**src/rtl/hyp_cordic_multi.sv**
```systemverilog
`default_nettype none
// ============================================================================
//  Module   : hyp_cordic_multi
//  Function : Multi-cycle hyperbolic CORDIC. Computes sinh/cosh, exp(x)/exp(-x)
//             or tanh of a signed fixed-point argument. The hyperbolic rotation
//             runs one micro-iteration per cycle; tanh adds a linear-vectoring
//             divide stage producing sinh/cosh.
//  Revision : 1.0 - initial release
// ============================================================================
module hyp_cordic_multi #(
    parameter int WI  = 4,   // input integer bits incl. sign
    parameter int WF  = 16,  // input fractional bits
    parameter int WIO = 8,   // output integer bits incl. sign
    parameter int WFO = 16,  // output fractional bits
    parameter int N   = 16,  // hyperbolic iteration count (8..24)
    parameter int G   = 4    // internal guard fractional bits
) (
    input  logic                 Clk,
    input  logic                 Rst_n,
    input  logic                 Start,
    input  logic [1:0]           Mode,
    input  logic [WI+WF-1:0]     X,
    output logic                 Busy,
    output logic                 Done,
    output logic [WIO+WFO-1:0]   Y0,
    output logic [WIO+WFO-1:0]   Y1,
    output logic                 Ovf,
    output logic                 Err
);

    // ------------------------------------------------------------------------
    // Derived widths
    // ------------------------------------------------------------------------
    localparam int FB  = WF + G;               // datapath fractional bits
    localparam int DW  = 3 + FB;               // datapath width (3 integer bits)
    localparam int IW  = WI + WF;              // argument width
    localparam int OW  = WIO + WFO;            // result width
    localparam int QF  = WFO + 2;              // quotient fractional bits
    localparam int QW  = QF + 3;               // quotient width
    localparam int DCW = $clog2(WFO + 2) + 1;  // divide step counter width
    localparam int IXW = $clog2(N + 1);        // rotation index width
    localparam int TP  = 60;                   // table build precision (bits)

    localparam logic [127:0] C_INV_GAIN_W =
        ((128'd12074970678 << FB) + 128'd5000000000) / 128'd10000000000;
    localparam logic signed [DW-1:0] C_INV_GAIN = DW'(C_INV_GAIN_W);
    localparam logic signed [DW-1:0] C_ONE      = DW'(64'sd1 <<< FB);
    localparam logic signed [IW-1:0] C_ONE_IN   = IW'(64'sd1 <<< WF);
    localparam logic signed [63:0]   C_OMAX     = (64'sd1 <<< (OW - 1)) - 64'sd1;
    localparam logic signed [63:0]   C_OMIN     = -(64'sd1 <<< (OW - 1));

    // atanh(2^-i) = sum_k 2^-i(2k+1)/(2k+1), evaluated in wide integers and
    // rounded to FB fractional bits.
    function automatic logic [63:0] atanh_fx(input int i);
        logic [127:0] acc;
        int           e;
        acc = '0;
        for (int k = 0; k < 64; k++) begin
            e = i * (2 * k + 1);
            if (e <= TP) begin
                acc = acc + ((128'd1 << (TP - e)) / 128'(2 * k + 1));
            end
        end
        acc = (acc + (128'd1 << (TP - FB - 1))) >> (TP - FB);
        return 64'(acc);
    endfunction

    // Round to nearest (ties away from zero) from frac_in to WFO fractional
    // bits, then saturate to OW bits. Returns {saturated, value}.
    function automatic logic [OW:0] rnd_sat(input logic signed [63:0] v,
                                            input int                 frac_in);
        logic signed [63:0] t;
        logic signed [63:0] half;
        logic               sat;
        if (frac_in > WFO) begin
            half = 64'sd1 <<< (frac_in - WFO - 1);
            if (v < 0) begin
                t = -((-v + half) >>> (frac_in - WFO));
            end else begin
                t = (v + half) >>> (frac_in - WFO);
            end
        end else begin
            t = v <<< (WFO - frac_in);
        end
        sat = 1'b0;
        if (t > C_OMAX) begin
            t   = C_OMAX;
            sat = 1'b1;
        end else if (t < C_OMIN) begin
            t   = C_OMIN;
            sat = 1'b1;
        end
        return {sat, OW'(t)};
    endfunction

    // ------------------------------------------------------------------------
    // State machine
    // ------------------------------------------------------------------------
    typedef enum logic [1:0] {
        S_IDLE = 2'd0,
        S_ROT  = 2'd1,
        S_DIV  = 2'd2,
        S_FIN  = 2'd3
    } state_t;

    state_t r_state;
    state_t w_state_nxt;

    // ------------------------------------------------------------------------
    // Datapath registers and wires
    // ------------------------------------------------------------------------
    logic signed [DW-1:0] r_x;
    logic signed [DW-1:0] r_y;
    logic signed [DW-1:0] r_z;
    logic signed [QW-1:0] r_q;
    logic [IXW-1:0]       r_iter;
    logic                 r_rep;
    logic [DCW-1:0]       r_div_i;
    logic [1:0]           r_mode;
    logic                 r_clamp;
    logic                 r_busy;
    logic                 r_done;
    logic                 r_ovf;
    logic                 r_err;
    logic [OW-1:0]        r_y0;
    logic [OW-1:0]        r_y1;

    logic [DW-1:0]        w_atanh_tab [0:N];
    logic signed [DW-1:0] w_atanh_cur;
    logic signed [DW-1:0] w_x_sh;
    logic signed [DW-1:0] w_y_sh;
    logic signed [DW-1:0] w_xd_sh;
    logic signed [QW-1:0] w_qstep;
    logic signed [IW-1:0] w_xs;
    logic                 w_clamp_hi;
    logic                 w_clamp_lo;
    logic signed [DW-1:0] w_z_init;
    logic                 w_rep_needed;
    logic                 w_rot_last;
    logic                 w_div_last;
    logic signed [63:0]   w_sum;
    logic signed [63:0]   w_dif;
    logic [OW:0]          w_r0;
    logic [OW:0]          w_r1;

    // atanh table, fixed at elaboration; entry 0 is never addressed.
    generate
        for (genvar gi = 0; gi <= N; gi++) begin : g_atanh
            if (gi == 0) begin : g_unused
                assign w_atanh_tab[gi] = '0;
            end else begin : g_entry
                localparam logic [63:0] C_VAL = atanh_fx(gi);
                assign w_atanh_tab[gi] = DW'(C_VAL);
            end
        end
    endgenerate

    assign w_atanh_cur = $signed(w_atanh_tab[r_iter]);
    assign w_x_sh      = r_x >>> r_iter;
    assign w_y_sh      = r_y >>> r_iter;
    assign w_xd_sh     = r_x >>> r_div_i;
    assign w_qstep     = QW'(1) << (DCW'(QF) - r_div_i);

    // Iterations 4 and 13 are executed twice to keep the series convergent.
    assign w_rep_needed = ((r_iter == IXW'(4)) || (r_iter == IXW'(13))) && !r_rep;
    assign w_rot_last   = (r_iter == IXW'(N)) && !w_rep_needed;
    assign w_div_last   = (r_div_i == DCW'(WFO + 1));

    assign w_xs       = $signed(X);
    assign w_clamp_hi = w_xs > C_ONE_IN;
    assign w_clamp_lo = w_xs < -C_ONE_IN;

    // Argument clamped to +/-1.0 and aligned to the datapath fraction.
    always_comb begin
        w_z_init = DW'(w_xs) <<< G;
        if (w_clamp_hi) begin
            w_z_init = C_ONE;
        end else if (w_clamp_lo) begin
            w_z_init = -C_ONE;
        end
    end

    // Final result selection, rounding and saturation per mode.
    always_comb begin
        w_r0  = '0;
        w_r1  = '0;
        w_sum = 64'(r_x) + 64'(r_y);
        w_dif = 64'(r_x) - 64'(r_y);
        case (r_mode)
            2'b00: begin
                w_r0 = rnd_sat(64'(r_y), FB);
                w_r1 = rnd_sat(64'(r_x), FB);
            end
            2'b01: begin
                w_r0 = rnd_sat(w_sum, FB);
                w_r1 = rnd_sat(w_dif, FB);
            end
            2'b10: begin
                w_r0 = rnd_sat(64'(r_q), QF);
            end
            default: begin
                w_r0 = '0;
                w_r1 = '0;
            end
        endcase
    end

    // State register.
    always_ff @(posedge Clk) begin
        if (!Rst_n) begin
            r_state <= S_IDLE;
        end else begin
            r_state <= w_state_nxt;
        end
    end

    // Next-state decode.
    always_comb begin
        w_state_nxt = r_state;
        case (r_state)
            S_IDLE: begin
                if (Start) begin
                    w_state_nxt = (Mode == 2'b11) ? S_FIN : S_ROT;
                end
            end
            S_ROT: begin
                if (w_rot_last) begin
                    w_state_nxt = (r_mode == 2'b10) ? S_DIV : S_FIN;
                end
            end
            S_DIV: begin
                if (w_div_last) begin
                    w_state_nxt = S_FIN;
                end
            end
            S_FIN: begin
                w_state_nxt = S_IDLE;
            end
            default: begin
                w_state_nxt = S_IDLE;
            end
        endcase
    end

    // Datapath: capture, rotation, division and result registers.
    always_ff @(posedge Clk) begin
        if (!Rst_n) begin
            r_x     <= '0;
            r_y     <= '0;
            r_z     <= '0;
            r_q     <= '0;
            r_iter  <= '0;
            r_rep   <= 1'b0;
            r_div_i <= '0;
            r_mode  <= 2'b00;
            r_clamp <= 1'b0;
            r_busy  <= 1'b0;
            r_done  <= 1'b0;
            r_ovf   <= 1'b0;
            r_err   <= 1'b0;
            r_y0    <= '0;
            r_y1    <= '0;
        end else begin
            case (r_state)
                S_IDLE: begin
                    if (Start) begin
                        r_mode  <= Mode;
                        r_x     <= C_INV_GAIN;
                        r_y     <= '0;
                        r_z     <= w_z_init;
                        r_clamp <= w_clamp_hi | w_clamp_lo;
                        r_q     <= '0;
                        r_iter  <= IXW'(1);
                        r_rep   <= 1'b0;
                        r_div_i <= '0;
                        r_busy  <= 1'b1;
                        r_done  <= 1'b0;
                        r_ovf   <= 1'b0;
                        r_err   <= 1'b0;
                    end
                end
                S_ROT: begin
                    // Rotate toward z = 0: direction follows the sign of z.
                    if (r_z[DW-1]) begin
                        r_x <= r_x - w_y_sh;
                        r_y <= r_y - w_x_sh;
                        r_z <= r_z + w_atanh_cur;
                    end else begin
                        r_x <= r_x + w_y_sh;
                        r_y <= r_y + w_x_sh;
                        r_z <= r_z - w_atanh_cur;
                    end
                    if (w_rep_needed) begin
                        r_rep <= 1'b1;
                    end else begin
                        r_rep  <= 1'b0;
                        r_iter <= r_iter + IXW'(1);
                    end
                end
                S_DIV: begin
                    // Non-restoring linear vectoring: drive residual y toward 0.
                    if (!r_y[DW-1]) begin
                        r_y <= r_y - w_xd_sh;
                        r_q <= r_q + w_qstep;
                    end else begin
                        r_y <= r_y + w_xd_sh;
                        r_q <= r_q - w_qstep;
                    end
                    r_div_i <= r_div_i + DCW'(1);
                end
                S_FIN: begin
                    r_y0   <= w_r0[OW-1:0];
                    r_y1   <= w_r1[OW-1:0];
                    r_ovf  <= (r_mode != 2'b11) & (r_clamp | w_r0[OW] | w_r1[OW]);
                    r_err  <= (r_mode == 2'b11);
                    r_done <= 1'b1;
                    r_busy <= 1'b0;
                end
                default: begin
                    r_busy <= 1'b0;
                end
            endcase
        end
    end

    assign Busy = r_busy;
    assign Done = r_done;
    assign Y0   = r_y0;
    assign Y1   = r_y1;
    assign Ovf  = r_ovf;
    assign Err  = r_err;

endmodule
`default_nettype wire

```
**config.mk**
```make
export PLATFORM = asap7
export DESIGN_NAME = hyp_cordic_multi
export DESIGN_NICKNAME = d
export VERILOG_FILES = /design/src/rtl/hyp_cordic_multi.sv
export SDC_FILE = /design/constraint.sdc
export NUM_CORES = 1
export LEC_CHECK = 0
export BUFFER_PORTS_ARGS = -buffer_cell BUFx2_ASAP7_75t_R
export CAP_MARGIN = 20
export CORE_UTILIZATION = 62
export CORNER = TC
export CTS_CLUSTER_SIZE = 12
export DETAILED_ROUTE_END_ITERATION = 8
export GPL_TIMING_DRIVEN = 1
export PLACE_DENSITY = 0.81
export REMOVE_ABC_BUFFERS = 1
export SLEW_MARGIN = 0
export SYNTH_ARGS = -nofsm -noshare
export SYNTH_HDL_FRONTEND = slang
export SYNTH_SLANG_ARGS = --single-unit
```
**constraint.sdc**
```tcl
# times in ps, capacitances in fF
create_clock -name Clk -period 1683 [get_ports Clk]
set_clock_uncertainty 20 [all_clocks]
set_input_delay 336.6 -clock Clk [delete_from_list [all_inputs] [get_ports Clk]]
set_output_delay 336.6 -clock Clk [all_outputs]
set_load 2 [all_outputs]
```
Yosys cells after proc, flatten, opt, wreduce, memory -nomap -nowiden
Memories as Yosys holds them, arrays and structs flattened.
Cells that the tools add are included.
- memories kept: 1
- bits of input ports: 25
- bits in read-only memories: 736
- word-level logic and storage cells: 181
- output and inout port bits: 52
- register bits: 159
- shift-type cells: 4
- add/sub/neg operators: 35
- reduce and logical (&&, ||, !) cells: 18
- magnitude comparators: 18
- equality and inequality tests: 16
- bitwise gates (word level): 5
- muxes and demuxes: 68
- memory list (name ; depth ; width ; read ports ; clocked after memory_dff ; wr ports ; line ; text):
    (name not given) ; 32 ; 23 ; 1 ; 0 ; 0 ; 158 ; assign w_atanh_cur = $signed(w_atanh_tab[r_iter]);
- operators by type and width (cell ; count):
    $mux W64 ; 10
    $gt A64 B24 Y1 const B ; 5
    $lt A64 B24 Y1 const B ; 5
    $add A64 B5 Y64 const B ; 4
    $neg A60 Y64 ; 4
    $mux W23 ; 11
    $mux W24 ; 10
    $neg A23 Y64 ; 2
    $neg A24 Y64 ; 2
    $add A23 B23 Y23 ; 4
    $pmux W23 S2 ; 2
    $sub A23 B23 Y23 ; 4
    $pmux W25 S3 ; 1
    $pmux W23 S3 ; 1
    $add A64 B3 Y64 const B ; 1
    $neg A21 Y64 ; 1
    $neg A62 Y64 ; 1
    $add A24 B5 Y25 const B ; 2
    $pmux W25 S2 ; 1
    $add A23 B5 Y24 const B ; 2
    $lt A24 B1 Y1 const B ; 2
    $lt A23 B1 Y1 const B ; 2
    $sshr A23 B5 Y23 ; 2
    $mux W21 ; 2
    other kinds (41) ; 83

Logic depth before layout (Yosys ltp)
Gate-level depths: netlist of the first run.
- word-level depth: 14
- mapped depth: 32
- gate-level depth less buffers: 30

Worst setup path before layout of the first run
Ideal clock, no wire load.
- path kind: flip-flop to flip-flop
- start: register r_z[22]
- end: register r_x[22]
- path buffers: 6
- period minus slack after synthesis: 970.8 ps
- data required time: 1645.8 ps
- arrival: 933.6 ps
- library setup time: 17.2 ps
- path slack: 712.2 ps
- cell stages (with the launch flop): 31
- cells stage by stage: DFFHQNx1 BUFx2 BUFx2 BUFx2 BUFx2 BUFx2 BUFx2 AND2x2 XNOR2x2 FAx1 INVx1 FAx1 INVx1 NAND2x1 AND5x1 AO211x2 AND3x1 AO221x1 AO21x1 MAJx2 OAI21x1 OR2x2 AO222x2 AO221x1 OA211x2 OA22x2 FAx1 XOR2x2 XNOR2x2 AO32x1 AND2x2
- RTL lines (element ; line ; text):
    start: declaration ; 114 ; logic signed [DW-1:0] r_z;
    start signal: assignment ; 270 ; r_z <= w_z_init;
    start signal: assignment ; 287 ; r_z <= r_z + w_atanh_cur;
    start signal: assignment ; 291 ; r_z <= r_z - w_atanh_cur;
    end signal: assignment ; 285 ; r_x <= r_x - w_y_sh;
    end signal: assignment ; 289 ; r_x <= r_x + w_y_sh;
    end: declaration ; 112 ; logic signed [DW-1:0] r_x;

Worst setup path after layout of the first run
- start: register r_iter[0]
- end: register r_x[22]
- word-level cells in the longest chain between the ends: 4
- elaborated cells on any way between the ends: 5
- those cells by class: add/sub (2); shift (1); mux (2)
- RTL lines (element ; line ; text):
    start: declaration ; 116 ; logic [IXW-1:0] r_iter;
    start signal: assignment ; 297 ; r_iter <= r_iter + IXW'(1);
    $sshr A23 B5 Y23 (*) ; 160 ; assign w_y_sh = r_y >>> r_iter;
    $add A23 B23 Y23 / $sub A23 B23 Y23 (equally long branches) ; 289, 285 ;
    $mux W23 (*) ; 284 ; if (r_z[DW-1]) begin
    $pmux W23 S2 (*) ; 264 ; case (r_state)
Mark *: on every way between the ends. The rest lies on a longest branch, timed or not.
A chain may end at the register's enable or synchronous reset.

==> results of run 1 <==
-- layout make-up --
cell class / count / area (um^2)
Tap cell: 182 / 5.31
Fill cell: 3127 / 226
Timing Repair Buffer: 116 / 9.17
Sequential cell: 153 / 44.7
Multi-Input combinational cell: 2723 / 306
Inverter: 226 / 9.97
Clock buffer: 20 / 6.25
Clock inverter: 12 / 2.67
-- stage by stage --
| step | cells | power, W |
|---|---|---|
| after detailed placement | 3400 | 0.00127 |
| after CTS | 3432 | 0.00141 |
| after floorplan | 3102 | 0.00113 |
| after global routing | 3432 | 0.00146 |
| final | 3432 | 0.00143 |
| after global placement | 3400 | 0.00125 |
-- worst reg2reg max path: cells and delay by family (launching register included) --
kind | cells | stage delay (ps)
AND/OR/NAND/NOR | 7 | 221
buffers and inverters | 4 | 255
AO/OA/AOI/OAI | 12 | 398
adder cells (fa/ha/maj) | 4 | 116
XOR/XNOR | 3 | 109
flip-flops | 1 | 55
-- path summary, 6_finish.rpt --
path	from	to	slack, ps	cells past startpoint
max reg2reg	r_iter[0]	r_x[22]	495	30
min reg2reg	Err	Err	47	2
min	Err	Err	47	2
max	r_iter[0]	r_x[22]	495	30
-- where the power goes --
group / total [W] / switching, W / internal [W]
combinational: 0.00112 / 0.000582 / 0.000535
clock: 0.000145 / 0.0000597 / 0.0000852
sequential: 0.000170 / 0.0000368 / 0.000133
-- cell usage in the layout (no fill, tap or decap), drive strengths merged, types with 20 or more instances in the layout --
master	count
OA21	264
AO21	247
INV	232
AND2	220
XNOR2	216
OR3	214
NAND2	203
OA211	183
DFFHQN	153
AND3	147
BUF	136
NOR2	132
OR2	110
MAJ	76
XOR2	69
AOI21	64
OR4	62
OAI21	59
AO221	58
AO32	57
AND4	51
OA31	34
OR5	31
AO22	26
AOI211	26
AO222	21
AND5	20
-- registers in the layout, summed over array words and instances (netlist names), 5 cells and up --
| register | cells |
|---|---|
| r_iter | 5 |
| r_z | 23 |
| r_x | 23 |
| Y0 | 21 |
| r_div_i | 6 |
| r_y | 23 |
| r_q | 21 |
| Y1 | 21 |
-- layer usage --
| metal | vias up | share of wire | track usage |
|---|---|---|---|
| M1 | 11969 | - | - |
| M5 | 37 | 0.042 | 0.0469 |
| M3 | 3186 | 0.50 | 0.349 |
| M7 | - | 0.00067 | 0.00108 |
| M2 | 17587 | 0.30 | 0.352 |
| M4 | 416 | 0.16 | 0.0559 |
| M6 | 2 | 0.0061 | 0.00504 |
-- cell families (layout without fill, tap and decap cells) --
family | Yosys count | after routing | synth area share
flip-flops | 153 | 153 | 0.116
AND/OR/NAND/NOR | 1224 | 1224 | 0.294
XOR/XNOR | 285 | 285 | 0.119
buffers and inverters | 525 | 374 | 0.0876
adder cells (fa/ha/maj) | 93 | 93 | 0.0350
AO/OA/AOI/OAI | 1121 | 1121 | 0.348
==> out/results.txt, run 1 <==
Setup crit start kind - register
P&R area growth vs syn - -0.0495%
DR iter-0 viols - 1077
PD cells - 3730 nW/um^2
Core Region - 610 um^2
Via density - 9.67
GP Congestion - 0.680
Post-DP HPWL - 7720 um
Final core utilization - 0.629
CTS root buf - BUFx8
Clock buffer depth - 2
Hold Buf Count CTS - 0
First-pass iteration count of the detailed router - 5
Max_cap viols - 0
Global-route wire length before repair - 15500 um
Status - finished with violations
Slew headroom - -0.0225
Worst Setup End Kind - register
Number of setup buffers added after CTS - 0
Hold_ws - 46.9 ps
H-tree levels - 4
Die area - 723 um^2
Count of different cell masters after synthesis - 53
Synth top area cells - DFFHQNx1, XNOR2x2, OA21x2
WS Path Type - register to register
Worst min-delay path class - register to register
Share of cells above drive strength 1 - 0.432
Starting Density - 0.629
Fin crit period - 1188 ps
Clock-pin transition on the worst setup and hold timing paths - 16 ps
Inserted Diodes - 0
Synth warn - 1
CP required - 1738 ps
Largest net degree at the start of global routing - 143
M4 Wirelength - 1680 um
Avg WL per Cell - 3.06 um
FFs w/ async S/R, synth - 0
Total number of vias - 33197
Failing checks - slew limit
Mapped Area - 384 um^2
F_max - 0.842 GHz
CTS sink cnt - 153
Design Area, Final - 384 um^2
Worst Setup Slack, final - 495 ps
Crit path max-delay cell type - INVx2
Mean area per synthesized cell - 0.113 um^2
Final TNS setup - 0 ps
Worst-skew pair later-pin latency - 90 ps
DIE WIDTH - 26.9 um
Maximum vdd drop - 0.00185 V
Number of core rows - 91
Bufs and invs on worst path - 4
Sequential area share after synthesis - 0.116
Total GRT Usage - 0.167
Cells after synthesis - 3401
Post-synth top area share - 0.116
Post-route ant nets - 0
Top FF cell, synth - DFFHQNx1
Wl on M2 - 3100 um
Leading area contributor after synthesis - DFFHQNx1
CTS tree - done
Slowest stage delay, CP - 116 ps
Static Leak - 382 nW
Cell with the most instances after synthesis - OA21x2
TritonCTS buffer count - 17
Post-CTS sizing - 0
DRC viols - 0
IO Count - 77
Pre-CTS setup slack - 520 ps
Critical Path AT - 1243 ps
Layout Nets - 3279
M3 wire length - 5200 um
Post-synth top cells - OA21x2, BUFx2, AO21x1, INVx1, AND2x2
Final Hold Fails - 0
Port Buf Inserts - 76
Largest delay share family, worst path - compound AO/OA/AOI/OAI gates
Congestion Overflow GR - 0
Vias in the first global route - 28596
Final setup violation count - 0
RSZ-0062 raised after global routing - no
Fin crit share - 0.706
CP Max Fanout - 80
Worst-margin pin slew - 327 ps
Slew Viols, Final - 21
Die height - 26.9 um
Synth Register Bits - 153
Final wirelength - 10500 um
Placed cell areas - 375 um^2
No activity file was read; power rests on OpenSTA's default activity.
==> inputs of run 2 (changes only) <==
--- a/config.mk
+++ b/config.mk
@@ -7,12 +7,12 @@
 export LEC_CHECK = 0
 export BUFFER_PORTS_ARGS = -buffer_cell BUFx2_ASAP7_75t_R
 export CAP_MARGIN = 20
-export CORE_UTILIZATION = 62
+export CORE_UTILIZATION = 58
 export CORNER = TC
 export CTS_CLUSTER_SIZE = 12
 export DETAILED_ROUTE_END_ITERATION = 8
 export GPL_TIMING_DRIVEN = 1
-export PLACE_DENSITY = 0.81
+export PLACE_DENSITY = 0.8
 export REMOVE_ABC_BUFFERS = 1
 export SLEW_MARGIN = 0
 export SYNTH_ARGS = -nofsm -noshare
==> constraint.sdc (replaced) <==
# times in ps, capacitances in fF
create_clock -name Clk -period 1070 [get_ports Clk]
set_clock_uncertainty 20 [all_clocks]
set_input_delay 214 -clock Clk [delete_from_list [all_inputs] [get_ports Clk]]
set_output_delay 214 -clock Clk [all_outputs]
set_load 2 [all_outputs]
==> run 2 against run 1 <==
  * Power is 59% higher
  * The flow now finishes without violations
  * Die area is 6.4% higher
  * Worst setup slack worse by 470 ps
  * Highest routed layer is now M6
  * Combinational power is 61% higher
  * Largest cell class unchanged
==> out/results.txt, run 2 (synthesis gave the netlist of run 1 again) <==
TritonCTS buffer count - 17 (unchanged)
Post-route ant nets - 0 (unchanged)
Worst-skew pair later-pin latency - 87 ps (-3 ps)
Largest registers - r_x x23, r_y x23, r_z x23
Hold Buf Count CTS - 0 (unchanged)
Via density - 9.42 (-2.7%)
Slew Viols, Final - 0 (-100%)
Inserted Diodes - 0 (unchanged)
Reg2reg start - r_iter[2]
Final setup violation count - 0 (unchanged)
Vias in the first global route - 27820 (-2.7%)
Congestion Overflow GR - 0 (unchanged)
Worst R2R Path Depth - 30 (unchanged)
Global-route wire length before repair - 15400 um (-0.19%)
First-pass iteration count of the detailed router - 5 (unchanged)
Worst min-delay path class - register to register
CTS tree - done
Layout Nets - 3327 (+1.5%)
Clock buffer depth - 2 (unchanged)
Final core utilization - 0.593 (-0.0361)
Post-CTS sizing - 0 (unchanged)
CTS root buf - BUFx8
F_max - 0.962 GHz (+14%)
Core Region - 659 um^2 (+8.0%)
RSZ-0062 raised after global routing - no
DR iter-0 viols - 1159 (+7.6%)
Post-DP HPWL - 7820 um (+1.4%)
Starting Density - 0.583 (-0.0468)
Clock-pin transition on the worst setup and hold timing paths - 15 ps (about the same)
Critical path origin - r_iter[2]
WS Path Type - register to register
Die area - 769 um^2 (+6.4%)
Setup crit start kind - register
Avg WL per Cell - 2.97 um (-2.7%)
H-tree levels - 4 (unchanged)
Fin crit period - 1040 ps (-148 ps)
Slew headroom - 0.302 (+0.324)
Share of cells above drive strength 1 - 0.441 (+0.00857)
CP Max Fanout - 20 (-75%)
CP required - 1126 ps (-612 ps)
Worst-margin pin slew - 223 ps (-104 ps)
Status - complete, no violations
DRC viols - 0 (unchanged)
P&R area growth vs syn - 1.78%
Die height - 27.7 um (+3.1%)
Total GRT Usage - 0.159 (-0.00790)
R2r setup slk - 30 ps (-465 ps)
Worst setup endpoint - r_x[22]
Worst R2R End - r_x[22]
PD cells - 5840 nW/um^2 (+56%)
Max_cap viols - 0 (unchanged)
Worst Setup End Kind - register
CTS sink cnt - 153 (unchanged)
Maximum vdd drop - 0.00407 V (+120%)
Number of core rows - 95 (+4.4%)
Slowest stage delay, CP - 97 ps (-19 ps)
Critical Path AT - 1096 ps (-147 ps)
Overall Power - 0.00228 W (+59%)
Number of setup buffers added after CTS - 0 (unchanged)
Fin crit share - 0.972 (+0.266)
Final Hold Fails - 0 (unchanged)
Largest net degree at the start of global routing - 92 (-36%)
Port Buf Inserts - 76 (unchanged)
Total number of vias - 33296 (+0.30%)
Commonest non-fill, non-tap cell in the layout - OA21x2
IO Count - 77 (unchanged)
Final wirelength - 10500 um (+0.23%)
GP Congestion - 0.669 (-1.6%)
Final TNS setup - 0 ps (unchanged)
DIE WIDTH - 27.7 um (+3.1%)
Crit path max-delay cell type - DFFHQNx2
Static Leak - 392 nW (+2.7%)
Commonest non-fill, non-tap cells in the layout - OA21x2, AO21x1, INVx1, AND2x2, OR3x1
[run 2: changes by cell type in the layout (fill, tap and decap cells not counted), moves of 2 or more]
cell          delta
CKINVDCx10       +3
INVx5            -2
INVx8            +3
INVx6            -3
BUFx3           +45
CKINVDCx6p67     -2
BUFx6f           +3
[run 2: worst min path at each step]
stage	from	end	slack, ps	cells after the start
2_1_floorplan	Err	Err	44	2
3_3_place_gp	Err	Err	46	2
3_5_place_dp	Err	Err	46	2
4_1_cts	Err	Err	47	2
5_1_grt	Err	Err	50	2
6_report	Err	Err	47	2
[run 2: cell type report]
class / instances / area, um^2
flip-flops and latches: 153 / 44.7
fillers: 3620 / 268
multi-input cells: 2723 / 306
inverters: 226 / 9.99
clock inverters: 12 / 3.31
clock buffers: 20 / 6.62
well taps: 238 / 6.94
repair buffers: 164 / 13.5
[run 2: stage by stage]
| stage | cell area (um^2) | hold WS [ps] | setup WS [ps] | cells |
|---|---|---|---|---|
| 4_1_cts | 391 | 46.7 | 42.9 | 3536 |
| 3_5_place_dp | 381 | 45.7 | 49.3 | 3504 |
| 3_3_place_gp | 381 | 45.8 | 51.4 | 3504 |
| 2_1_floorplan | 360 | 43.5 | -339 | 3102 |
| 5_1_grt | 391 | 50.4 | 9.80 | 3536 |
| 6_report | 391 | 46.5 | 30.2 | 3536 |
[run 2: critical path, delay by kind of cell, from the launching register on]
family | cells | cell delay, ps
compound gates | 11 | 348
simple gates | 9 | 250
fa+ha+maj | 4 | 113
buf+inv | 3 | 102
flops | 1 | 97
xor+xnor | 3 | 92
[run 2: power breakdown]
part	internal, W	switching (W)
Combinational	0.000855	0.000945
Clock	0.000145	0.000101
Sequential	0.000209	0.0000278
Total	0.00121	0.00107
[run 2: per-layer routing]
| metal | wire, um | global-route usage | vias up | share of wire |
|---|---|---|---|---|
| M7 | 0 | 0 | - | 0 |
| M6 | 33 | 0 | 0 | 0.0031 |
| M5 | 388 | 0.0392 | 35 | 0.037 |
| M4 | 1750 | 0.0546 | 383 | 0.17 |
| M3 | 5150 | 0.329 | 2973 | 0.49 |
| M2 | 3190 | 0.349 | 17842 | 0.30 |
| M1 | - | - | 12063 | - |
==> inputs of run 3 (changes only) <==
--- a/config.mk
+++ b/config.mk
@@ -7,12 +7,12 @@
 export LEC_CHECK = 0
 export BUFFER_PORTS_ARGS = -buffer_cell BUFx2_ASAP7_75t_R
 export CAP_MARGIN = 20
-export CORE_UTILIZATION = 58
+export CORE_UTILIZATION = 62
 export CORNER = TC
 export CTS_CLUSTER_SIZE = 12
 export DETAILED_ROUTE_END_ITERATION = 8
 export GPL_TIMING_DRIVEN = 1
-export PLACE_DENSITY = 0.8
+export PLACE_DENSITY = 0.81
 export REMOVE_ABC_BUFFERS = 1
 export SLEW_MARGIN = 0
 export SYNTH_ARGS = -nofsm -noshare
==> constraint.sdc (replaced) <==
# times in ps, capacitances in fF
create_clock -name Clk -period 1140 [get_ports Clk]
set_clock_uncertainty 20 [all_clocks]
set_input_delay 228 -clock Clk [delete_from_list [all_inputs] [get_ports Clk]]
set_output_delay 228 -clock Clk [all_outputs]
set_load 2 [all_outputs]
==> run 3 against run 2 <==
  * Global-route usage is 1.3 points higher
  * Non-clock buffer count is 9 lower
  * Flip-flop and latch count stayed put
  * Combinational power is 6% lower
  * Clock power is 16% lower
  * Count of clock-buffer cells in the layout is 3 lower
  * Register-to-register slack better by 34 ps
  * Sequential power is 7% lower
  * Final area is 0.85% lower
  * Maximum frequency is 3.4% lower
  * Largest cell class unchanged
==> out/results.txt, run 3 (synthesis gave the netlist of run 1 again) <==
Worst-margin pin slew - 261 ps (+37.1 ps)
Die height - 26.9 um (-3.0%)
CTS tree - done
IO Count - 77 (unchanged)
Bufs and invs on worst path - 4 (+1)
Number of setup buffers added after CTS - 0 (unchanged)
M3 wire length - 5290 um (+2.7%)
Design Area, Final - 388 um^2 (-0.85%)
Largest delay share family, worst path - compound AO/OA/AOI/OAI gates
Slowest stage delay, CP - 99 ps (+2 ps)
Commonest non-fill, non-tap cell in the layout - OA21x2
CP Max Fanout - 22 (+10%)
First-pass iteration count of the detailed router - 5 (unchanged)
Starting Density - 0.629 (+0.0468)
Final Hold Fails - 0 (unchanged)
Pre-CTS setup slack - 85.8 ps (+36.5 ps)
TritonCTS buffer count - 17 (unchanged)
Largest registers - r_x x23, r_y x23, r_z x23
Number of core rows - 91 (-4.2%)
DR iter-0 viols - 1078 (-7.0%)
CP required - 1195 ps (+69 ps)
Maximum vdd drop - 0.00348 V (-15%)
RSZ-0062 raised after global routing - no
Worst-skew pair later-pin latency - 88 ps (about the same)
Placed cell areas - 379 um^2 (-0.65%)
P&R area growth vs syn - 0.918%
Post-DP HPWL - 8010 um (+2.3%)
F_max - 0.929 GHz (-3.4%)
Final wirelength - 10800 um (+2.4%)
Global-route wire length before repair - 15900 um (+3.3%)
Fin crit share - 0.944 (-0.0279)
Worst Setup End Kind - register
Inserted Diodes - 0 (unchanged)
Largest net degree at the start of global routing - 69 (-25%)
Final setup violation count - 0 (unchanged)
Die area - 723 um^2 (-6.0%)
Max_cap viols - 0 (unchanged)
Port Buf Inserts - 76 (unchanged)
Total GRT Usage - 0.172 (+0.0135)
Slew headroom - 0.186 (-0.116)
Slew Viols, Final - 0 (unchanged)
Avg WL per Cell - 3.10 um (+4.3%)
Congestion Overflow GR - 0 (unchanged)
Via density - 9.67 (+2.7%)
WS Path Type - register to register
Fin crit period - 1076 ps (+36.2 ps)
Hold Buf Count CTS - 0 (unchanged)
Vias in the first global route - 29004 (+4.3%)
Final core utilization - 0.635 (+0.0422)
Clock buffer depth - 2 (unchanged)
Static Leak - 388 nW (-0.98%)
PD cells - 5480 nW/um^2 (-6.2%)
DRC viols - 0 (unchanged)
Share of cells above drive strength 1 - 0.439 (-0.00183)
Status - complete, no violations
Crit path max-delay cell type - DFFHQNx2
CTS sink cnt - 153 (unchanged)
Worst min-delay path class - register to register
CTS root buf - BUFx8
Worst Setup Slack, final - 64.0 ps (+33.8 ps)
Post-route ant nets - 0 (unchanged)
Commonest non-fill, non-tap cells in the layout - OA21x2, AO21x1, INVx1
Setup crit start kind - register
Wl on M2 - 3080 um (-3.6%)
Total number of vias - 33581 (+0.86%)
DIE WIDTH - 26.9 um (-3.0%)
GP Congestion - 0.702 (+4.9%)
Clock-pin transition on the worst setup and hold timing paths - 15 ps (about the same)
Overall Power - 0.00212 W (-7.0%)
Core Region - 610 um^2 (-7.4%)
H-tree levels - 4 (unchanged)
Post-CTS sizing - 0 (unchanged)
Critical Path AT - 1131 ps (+35 ps)
Layout Nets - 3318 (-0.27%)
M4 Wirelength - 1850 um (+5.8%)
[run 3: changes by cell type in the layout (fill, tap and decap cells not counted), sizes merged]
cell,delta
CKINVDC,+1
INV,+2
BUF,-12
[run 3: final timing paths]
kind              endpoint  cells after the start  slack (ps)  startpoint
hold / removal         Err                      2          50         Err
setup reg to reg   r_x[22]                     31          64   r_iter[2]
hold reg to reg        Err                      2          50         Err
setup / recovery   r_x[22]                     31          64   r_iter[2]
[run 3: worst reg2reg max path, delay by kind of cell (launching register included)]
kind	cells	stage delay [ps]
adder cells (fa/ha/maj)	4	118
flip-flops	1	99
XOR/XNOR	3	92
AND/OR/NAND/NOR	9	264
buffers and inverters	4	116
AO/OA/AOI/OAI	11	359
[run 3: layout make-up]
type	count	area (um^2)
flip-flops and latches	153	44.7
well taps	182	5.31
clock buffers	17	5.31
inverters	226	9.97
fillers	3105	223
repair buffers	155	12.7
clock inverters	15	3.81
multi-input cells	2723	306
[run 3: metrics by stage]
| step | hold WS [ps] | setup TNS, ps | instances |
|---|---|---|---|
| after floorplan | 43.5 | -1751 | 3102 |
| after global placement | 45.9 | 0 | 3439 |
| after detailed placement | 47.6 | 0 | 3439 |
| after CTS | 49.1 | 0 | 3471 |
| after global routing | 51.6 | 0 | 3471 |
| final | 50.1 | 0 | 3471 |
[run 3: where the power goes]
group          switching, W  internal [W]  leakage, nW  total [W]
registers         0.0000245      0.000196         34.2   0.000220
clock network     0.0000946      0.000111         11.2   0.000206
logic              0.000897      0.000800          343    0.00170
total               0.00102       0.00111          388    0.00212
[run 3: layer usage]
metal  track usage  vias up  part of all wire
M1               -    12043                 -
M2           0.358    17790              0.29
M3           0.357     3255              0.49
M4          0.0676      466              0.17
M5          0.0545       25             0.048
M6       0.0000855        2            0.0021
M7        0.000922        -           0.00056
